**config.mk**
```make
export PLATFORM = ihp-sg13g2
export DESIGN_NAME = fetch_unit_fp
export DESIGN_NICKNAME = d
export VERILOG_FILES = /design/src/rtl/fetch_unit_fp.sv
export SDC_FILE = /design/constraint.sdc
export NUM_CORES = 1
export LEC_CHECK = 0
export ABC_AREA = 1
export BUFFER_PORTS_ARGS = -buffer_cell sg13g2_buf_4
export CAP_MARGIN = 20
export CORE_MARGIN = 20
export CORE_UTILIZATION = 52
export DETAILED_ROUTE_END_ITERATION = 12
export GPL_TIMING_DRIVEN = 0
export MAX_ROUTING_LAYER = Metal4
export PLACE_DENSITY = 0.89
export RECOVER_POWER = 25
export SYNTH_ARGS = -nofsm -noshare
export SYNTH_HDL_FRONTEND = slang
export SYNTH_SLANG_ARGS = --single-unit
export TNS_END_PERCENT = 20
```
**constraint.sdc**
```tcl
create_clock -name clk -period 1.6 [get_ports clk]
set_input_delay 0.16 -clock clk [delete_from_list [all_inputs] [get_ports clk]]
set_output_delay 0.16 -clock clk [all_outputs]
set_load 0.01 [all_outputs]
```
**src/rtl/fetch_unit_fp.sv**
```systemverilog
// Instruction-fetch stage: owns the byte-addressed PC, registers the fetched
// word into an IF/ID slot with valid/ready, handles redirects and halt words.
module fetch_unit_fp #(
  parameter int unsigned          PC_W      = 8,
  parameter int unsigned          INSTR_W   = 32,
  parameter logic [PC_W-1:0]      RESET_PC  = 8'h00,
  parameter logic [INSTR_W-1:0]   HALT_WORD = 32'hFFFF_FFFF,
  parameter int unsigned          CNT_W     = 16
) (
  input  logic               clk,
  input  logic               rst,
  output logic [PC_W-1:0]    imem_pc,
  input  logic [INSTR_W-1:0] imem_instruction,
  input  logic               redirect_valid,
  input  logic [PC_W-1:0]    redirect_pc,
  output logic               id_valid,
  input  logic               id_ready,
  output logic [INSTR_W-1:0] id_instruction,
  output logic [PC_W-1:0]    id_pc,
  output logic [PC_W-1:0]    id_pc_plus4,
  output logic               halted,
  output logic [CNT_W-1:0]   fetch_count
);

  typedef enum logic {RUN, HALT} state_e;

  localparam logic [PC_W-1:0]  PC_STEP = PC_W'(4);
  localparam logic [CNT_W-1:0] CNT_MAX = '1;

  state_e             state_q, state_d;
  logic [PC_W-1:0]    fetch_pc_q, fetch_pc_d;
  logic               id_valid_q, id_valid_d;
  logic [INSTR_W-1:0] id_instr_q, id_instr_d;
  logic [PC_W-1:0]    id_pc_q, id_pc_d;
  logic [PC_W-1:0]    id_pc_plus4_q, id_pc_plus4_d;
  logic [CNT_W-1:0]   fetch_count_q, fetch_count_d;
  logic               fire, advance;

  assign fire    = id_valid_q & id_ready;
  assign advance = (state_q == RUN) & (~id_valid_q | id_ready);

  always_comb begin
    // NOTE: every next-state signal gets a hold default first so no path
    // through the branches below can infer a latch.
    state_d       = state_q;
    fetch_pc_d    = fetch_pc_q;
    id_valid_d    = id_valid_q;
    id_instr_d    = id_instr_q;
    id_pc_d       = id_pc_q;
    id_pc_plus4_d = id_pc_plus4_q;
    fetch_count_d = fetch_count_q;

    // A fire flushed by a redirect still counts: the decoder sampled it.
    if (fire && fetch_count_q != CNT_MAX) fetch_count_d = fetch_count_q + 1'b1;

    if (redirect_valid) begin
      fetch_pc_d = {redirect_pc[PC_W-1:2], 2'b00};
      id_valid_d = 1'b0;
      state_d    = RUN;
    end else if (advance) begin
      id_instr_d    = imem_instruction;
      id_pc_d       = fetch_pc_q;
      id_pc_plus4_d = fetch_pc_q + PC_STEP;
      id_valid_d    = 1'b1;
      // The halt word is presented but fetch_pc parks on its address.
      if (imem_instruction == HALT_WORD) state_d = HALT;
      else fetch_pc_d = fetch_pc_q + PC_STEP;
    end else if (fire) begin
      id_valid_d = 1'b0;
    end
  end

  always_ff @(posedge clk) begin
    // NOTE: state registers use non-blocking assignments so every flop
    // samples the pre-edge values regardless of statement order.
    if (rst) begin
      state_q       <= RUN;
      fetch_pc_q    <= RESET_PC;
      id_valid_q    <= 1'b0;
      id_instr_q    <= '0;
      id_pc_q       <= '0;
      id_pc_plus4_q <= '0;
      fetch_count_q <= '0;
    end else begin
      state_q       <= state_d;
      fetch_pc_q    <= fetch_pc_d;
      id_valid_q    <= id_valid_d;
      id_instr_q    <= id_instr_d;
      id_pc_q       <= id_pc_d;
      id_pc_plus4_q <= id_pc_plus4_d;
      fetch_count_q <= fetch_count_d;
    end
  end

  assign imem_pc        = fetch_pc_q;
  assign id_valid       = id_valid_q;
  assign id_instruction = id_instr_q;
  assign id_pc          = id_pc_q;
  assign id_pc_plus4    = id_pc_plus4_q;
  assign halted         = (state_q == HALT);
  assign fetch_count    = fetch_count_q;

endmodule
```
[Word level (Yosys, flattened, before mapping)]
Cells that the tools add are included.
Word-level totals
  bits in registers: 74
  input port bits: 44
  output and inout port bits: 74
  logic and storage cells: 33
Cells by class
  $add $sub $neg: 2
  eq/ne operators: 3
  multiplexer cells: 5
  bitwise logic cells: 7
  reduce and logical (&&, ||, !) cells: 8
Operator list (count)
  32-bit == test (second input constant): 1
  8-bit two-way mux: 3
  16-bit by 1-bit adder with 16-bit output (second input constant): 1
  16-bit inequality test (second input constant): 1
  8-bit by 3-bit adder with 8-bit output (second input constant): 1
  2-bit AND reduction: 4
  1-bit NOT: 4
  2-bit nonzero test: 2
  1-bit bitwise AND: 2
  1-bit two-way mux: 2
  2-bit inequality test (second input constant): 1
  2-bit OR reduction: 1
  1-bit logical AND: 1
  1-bit bitwise OR: 1

[Depth between registers and ports, before layout]
  depth in word-level cells: 5
  mapped depth: 11
  mapped depth without buffers: 11

[Least setup slack after synthesis]
OpenSTA, ideal clock, no wires.
  kind: register to register
  from: register fetch_count_q[1] (netlist: fetch_count[1])
  to: register fetch_count_q[12] (netlist: fetch_count[12])
  library setup time: 120 ps
  arrival time: 1167 ps
  required time: 1480 ps
  slack: 313 ps
  cell stages (with the launch flop): 11
  path buffers: 2
  period minus slack after synthesis: 1287 ps
  cells stage by stage: dfrbpq_1 nand3_1 nor3_2 nand4_1 nor3_2 nand4_1 buf_4 buf_8 nand3_1 nand2_1 nor2_1
Between the ends
  cells in the longest elaborated chain, start to end: 2
  elaborated cells between the ends (all ways): 3
  classes of those cells: add/sub: 1; eq/ne: 1; reduce/logical: 1
RTL lines
  from (decl): line 36  | logic [CNT_W-1:0] fetch_count_q, fetch_count_d;
  from (signal assigned): line 91  | fetch_count_q <= fetch_count_d;
  parallel branches: the longest is 2 deep, another holds 16-bit by 1-bit adder with 16-bit output
Parallel ways; which one is timed is not known.
A chain may end at the register's enable or synchronous reset.

[Worst setup path in the final report]
  from: register fetch_count_q[3] (netlist: fetch_count[3])
  to: register fetch_count_q[11] (netlist: fetch_count[11])
The elaborated chain is that of the path after synthesis.

==> results by group <==
Status
  – Status: complete, but fails checks
  – Violations in the final reports: fanout limit

Timing
  – Worst Skew: 0.00771 ns
  – Max-fanout violation count: 1
  – Tmin final: 1.52 ns
  – RSZ-0062 raised after global routing: yes
  – Worst slew pin tran: 0.260 ns
  – Period utilization: 95.1%
  – Max Fclk: 0.657 GHz
  – Hold slack final: 0.00312 ns
  – # setup viols final: 0
  – Fin. max-slew vios: 0
  – Fin Setup TNS: 0 ns
  – Final Hold Fails: 0
  – Slew Limit Headroom: 89.6%

Clock network
  – Clk slew on worst S/H paths: 0.03 ns
  – Worst-skew pair later-pin latency: 0.34 ns
  – Clock sink count: 68
  – Clock root buffer: buf_4
  – H-Tree Level Count: 4
  – CTS tree: built
  – Clk buf depth: 2
  – TritonCTS buffer count: 17

Yosys
  – Synthesized cell area: 5950 um^2
  – Post-synthesis xor/xnor area fraction: 1.22%
  – Ys Warns: 1
  – Fraction of synthesized area in multiplexers: 0%
  – Main combinational cell family by area after synthesis: compound AO/OA/AOI/OAI gates
  – Yosys top cell area share: 56.0%
  – Post-Synthesis Cells: 386
  – Post-synth top area cell: dfrbpq_1
  – Number of synthesized register bits: 68
  – Sequential area share after synthesis: 56.0%
  – Post-synthesis simple-gate area fraction: 16.3%
  – Distinct cells, synth: 25
  – Mean Syn Cell Area: 15.4 um^2
  – Post-synthesis compound-gate area fraction: 16.9%
  – Synth area leaders: dfrbpq_1, a21oi_1, o21ai_1

Setup path
  – CP Max Fanout: 4
  – Slowest CP cell: nand4_1
  – Worst path max stage delay: 0.22 ns
  – Crit path kind: flop to flop
  – Data arrival, critical path: 1.74 ns
  – CP Cell Sequence: inv_1 -> nor3_1 -> nand4_1 -> nor2_1 -> nand2_1 -> nor2_2 -> nand3_1 -> inv_1 -> nand3_1 -> nand2_1 -> nor2_1
  – Setup crit start kind: flop
  – Critical path required time: 1.82 ns
  – Crit end category: flop

Global routing
  – Initial antenna violation count: 0
  – Pin count of the biggest net entering global routing: 17
  – First-pass GRT wire length: 24500 um
  – Gr usage total: 14.2%
  – GRT overflow: 0
  – Vias in the first global route: 3477

Final layout
  – Final #Nets: 682
  – Post-route insts no fill: 648
  – Design area: 9000 um^2
  – Most common cell after layout, fill and taps aside: buf_4
  – Most frequent cells in the layout: buf_4, inv_1, tiehi
  – Synth-to-Final Area Change: 51.3%
  – Ant. Diodes: 0
  – Share of cells above drive strength 1: 16.8%

Route
  – WL per Instance: 26.1 um
  – Drt initial violations: 260
  – Metal2 wire length: 9170 um
  – Via density: 5.71
  – Routed vias: 3699
  – Pre-Repair DR Iteration Count: 4
  – Metal3 WL: 6340 um
  – DRT Wirelength: 16900 um
  – DRC errors left: 0
  – Metal4 WL: 1390 um
  – Final ANT Viol Nets: 0

Pwr
  – LEAKAGE: 0.192 uW
  – Cell Pwr Density: 457 nW/um^2
  – Max IR drop VDD: 6150 uV
  – Power, Total: 4120 uW

Placement
  – Final Wtd Congestion: 0.736
  – Post-Place Cell Area: 8170 um^2
  – Input/output buffers: 108
  – DPL Wire Length: 12100 um
  – Placed Cells: 584

Worst hold path
  – Min-Delay Path Class: primary input to flop

Die
  – Die width: 147 um
  – Die H: 147 um
  – N_taps: 0
  – Rows: 27
  – Die Footprint: 21600 um^2
  – Starting Density: 54.7%
  – I/O pin cnt: 118
  – Core area: 10900 um^2

Flow run
  – Number of max-cap violations: 0
## final timing paths
path	start	end	slack, ns	depth (start not counted)
setup / recovery	fetch_count[3]$_SDFFE_PP0P_	fetch_count[11]$_SDFFE_PP0P_	0.08	11
hold / removal	imem_instruction[25]	id_instruction[25]$_SDFFE_PP0P_	0.003	3
setup reg to reg	fetch_count[3]$_SDFFE_PP0P_	fetch_count[11]$_SDFFE_PP0P_	0.08	11
hold reg to reg	id_pc_plus4[5]$_SDFFE_PP0P_	id_pc_plus4[5]$_SDFFE_PP0P_	0.31	2
## stage by stage
| stage | utilization [%] | setup WS [ns] |
|---|---|---|
| floorplan | - | 0.313 |
| global placement | 73.9 | 0.119 |
| detailed placement | 75.1 | -0.0838 |
| CTS | 82.9 | 0.00107 |
| global route | 82.8 | -0.0682 |
| finish | 82.8 | 0.0780 |
## area by class of cell
| cell class | instances | area (um^2) |
|---|---|---|
| flip-flops and latches | 68 | 3330 |
| multi-input cells | 229 | 2070 |
| repair buffers | 161 | 2050 |
| fillers | 403 | 1870 |
| tie cells | 74 | 537 |
| clock buffers | 17 | 392 |
| inverters | 62 | 337 |
| plain buffers | 25 | 220 |
| clock inverters | 12 | 65.3 |
## per-layer routing
metal	GRT usage, %	vias to the layer above	share of wire (%)
Metal5	-	-	0
Metal2	28.5	1727	54
Metal3	13.7	213	38
Metal4	0.535	0	8.2
Metal1	-	1759	-
## cells by family after synthesis
group,count (synthesis)
and+or+nand+nor,114
buffers and inverters,87
xor gates and xnor gates,5
AOI/OAI and AO/OA,110
DFF,68
other,2
## flip-flops by register name (all words and copies together), names as in the netlist
name	flops
id_instruction	32
fetch_count	16
id_pc	6
id_pc_plus4	6
imem_pc	6
halted	1
id_valid	1
## cells in the mapped netlist, drive strengths merged
| master | n |
|---|---|
| dfrbpq | 68 |
| a21oi | 66 |
| inv | 62 |
| nand2 | 41 |
| o21ai | 39 |
| buf | 25 |
| nor2 | 23 |
| nor3 | 16 |
| nand3 | 15 |
| nand4 | 7 |
| a22oi | 5 |
| nor2b | 5 |
| nor4 | 4 |
| xnor2 | 4 |
| and3 | 1 |
| and4 | 1 |
| nand2b | 1 |
| tiehi | 1 |
| tielo | 1 |
| xor2 | 1 |
## critical path, delay by kind of cell (launching register included)
kind                   cells  cell delay, ns
and+or+nand+nor            9            1.09
DFF                        1            0.19
buffers and inverters      2            0.13
## power breakdown
group          total (uW)  switching (uW)  internal, uW
Clock                1270             493           776
Sequential           2440            38.9          2400
Combinational         406             212           194
## repair_timing
| item | CTS | global route |
|---|---|---|
| setup buffers | 3 | 5 |
| hold buffers | 22 | 5 |
| hold endpoints to repair | 22 | 5 |
| setup endpoints to repair | 18 | 24 |
| pin swaps | 3 | 4 |
| resized for setup | 1 | 7 |
Note: power is estimated with default switching activity, not from simulation.
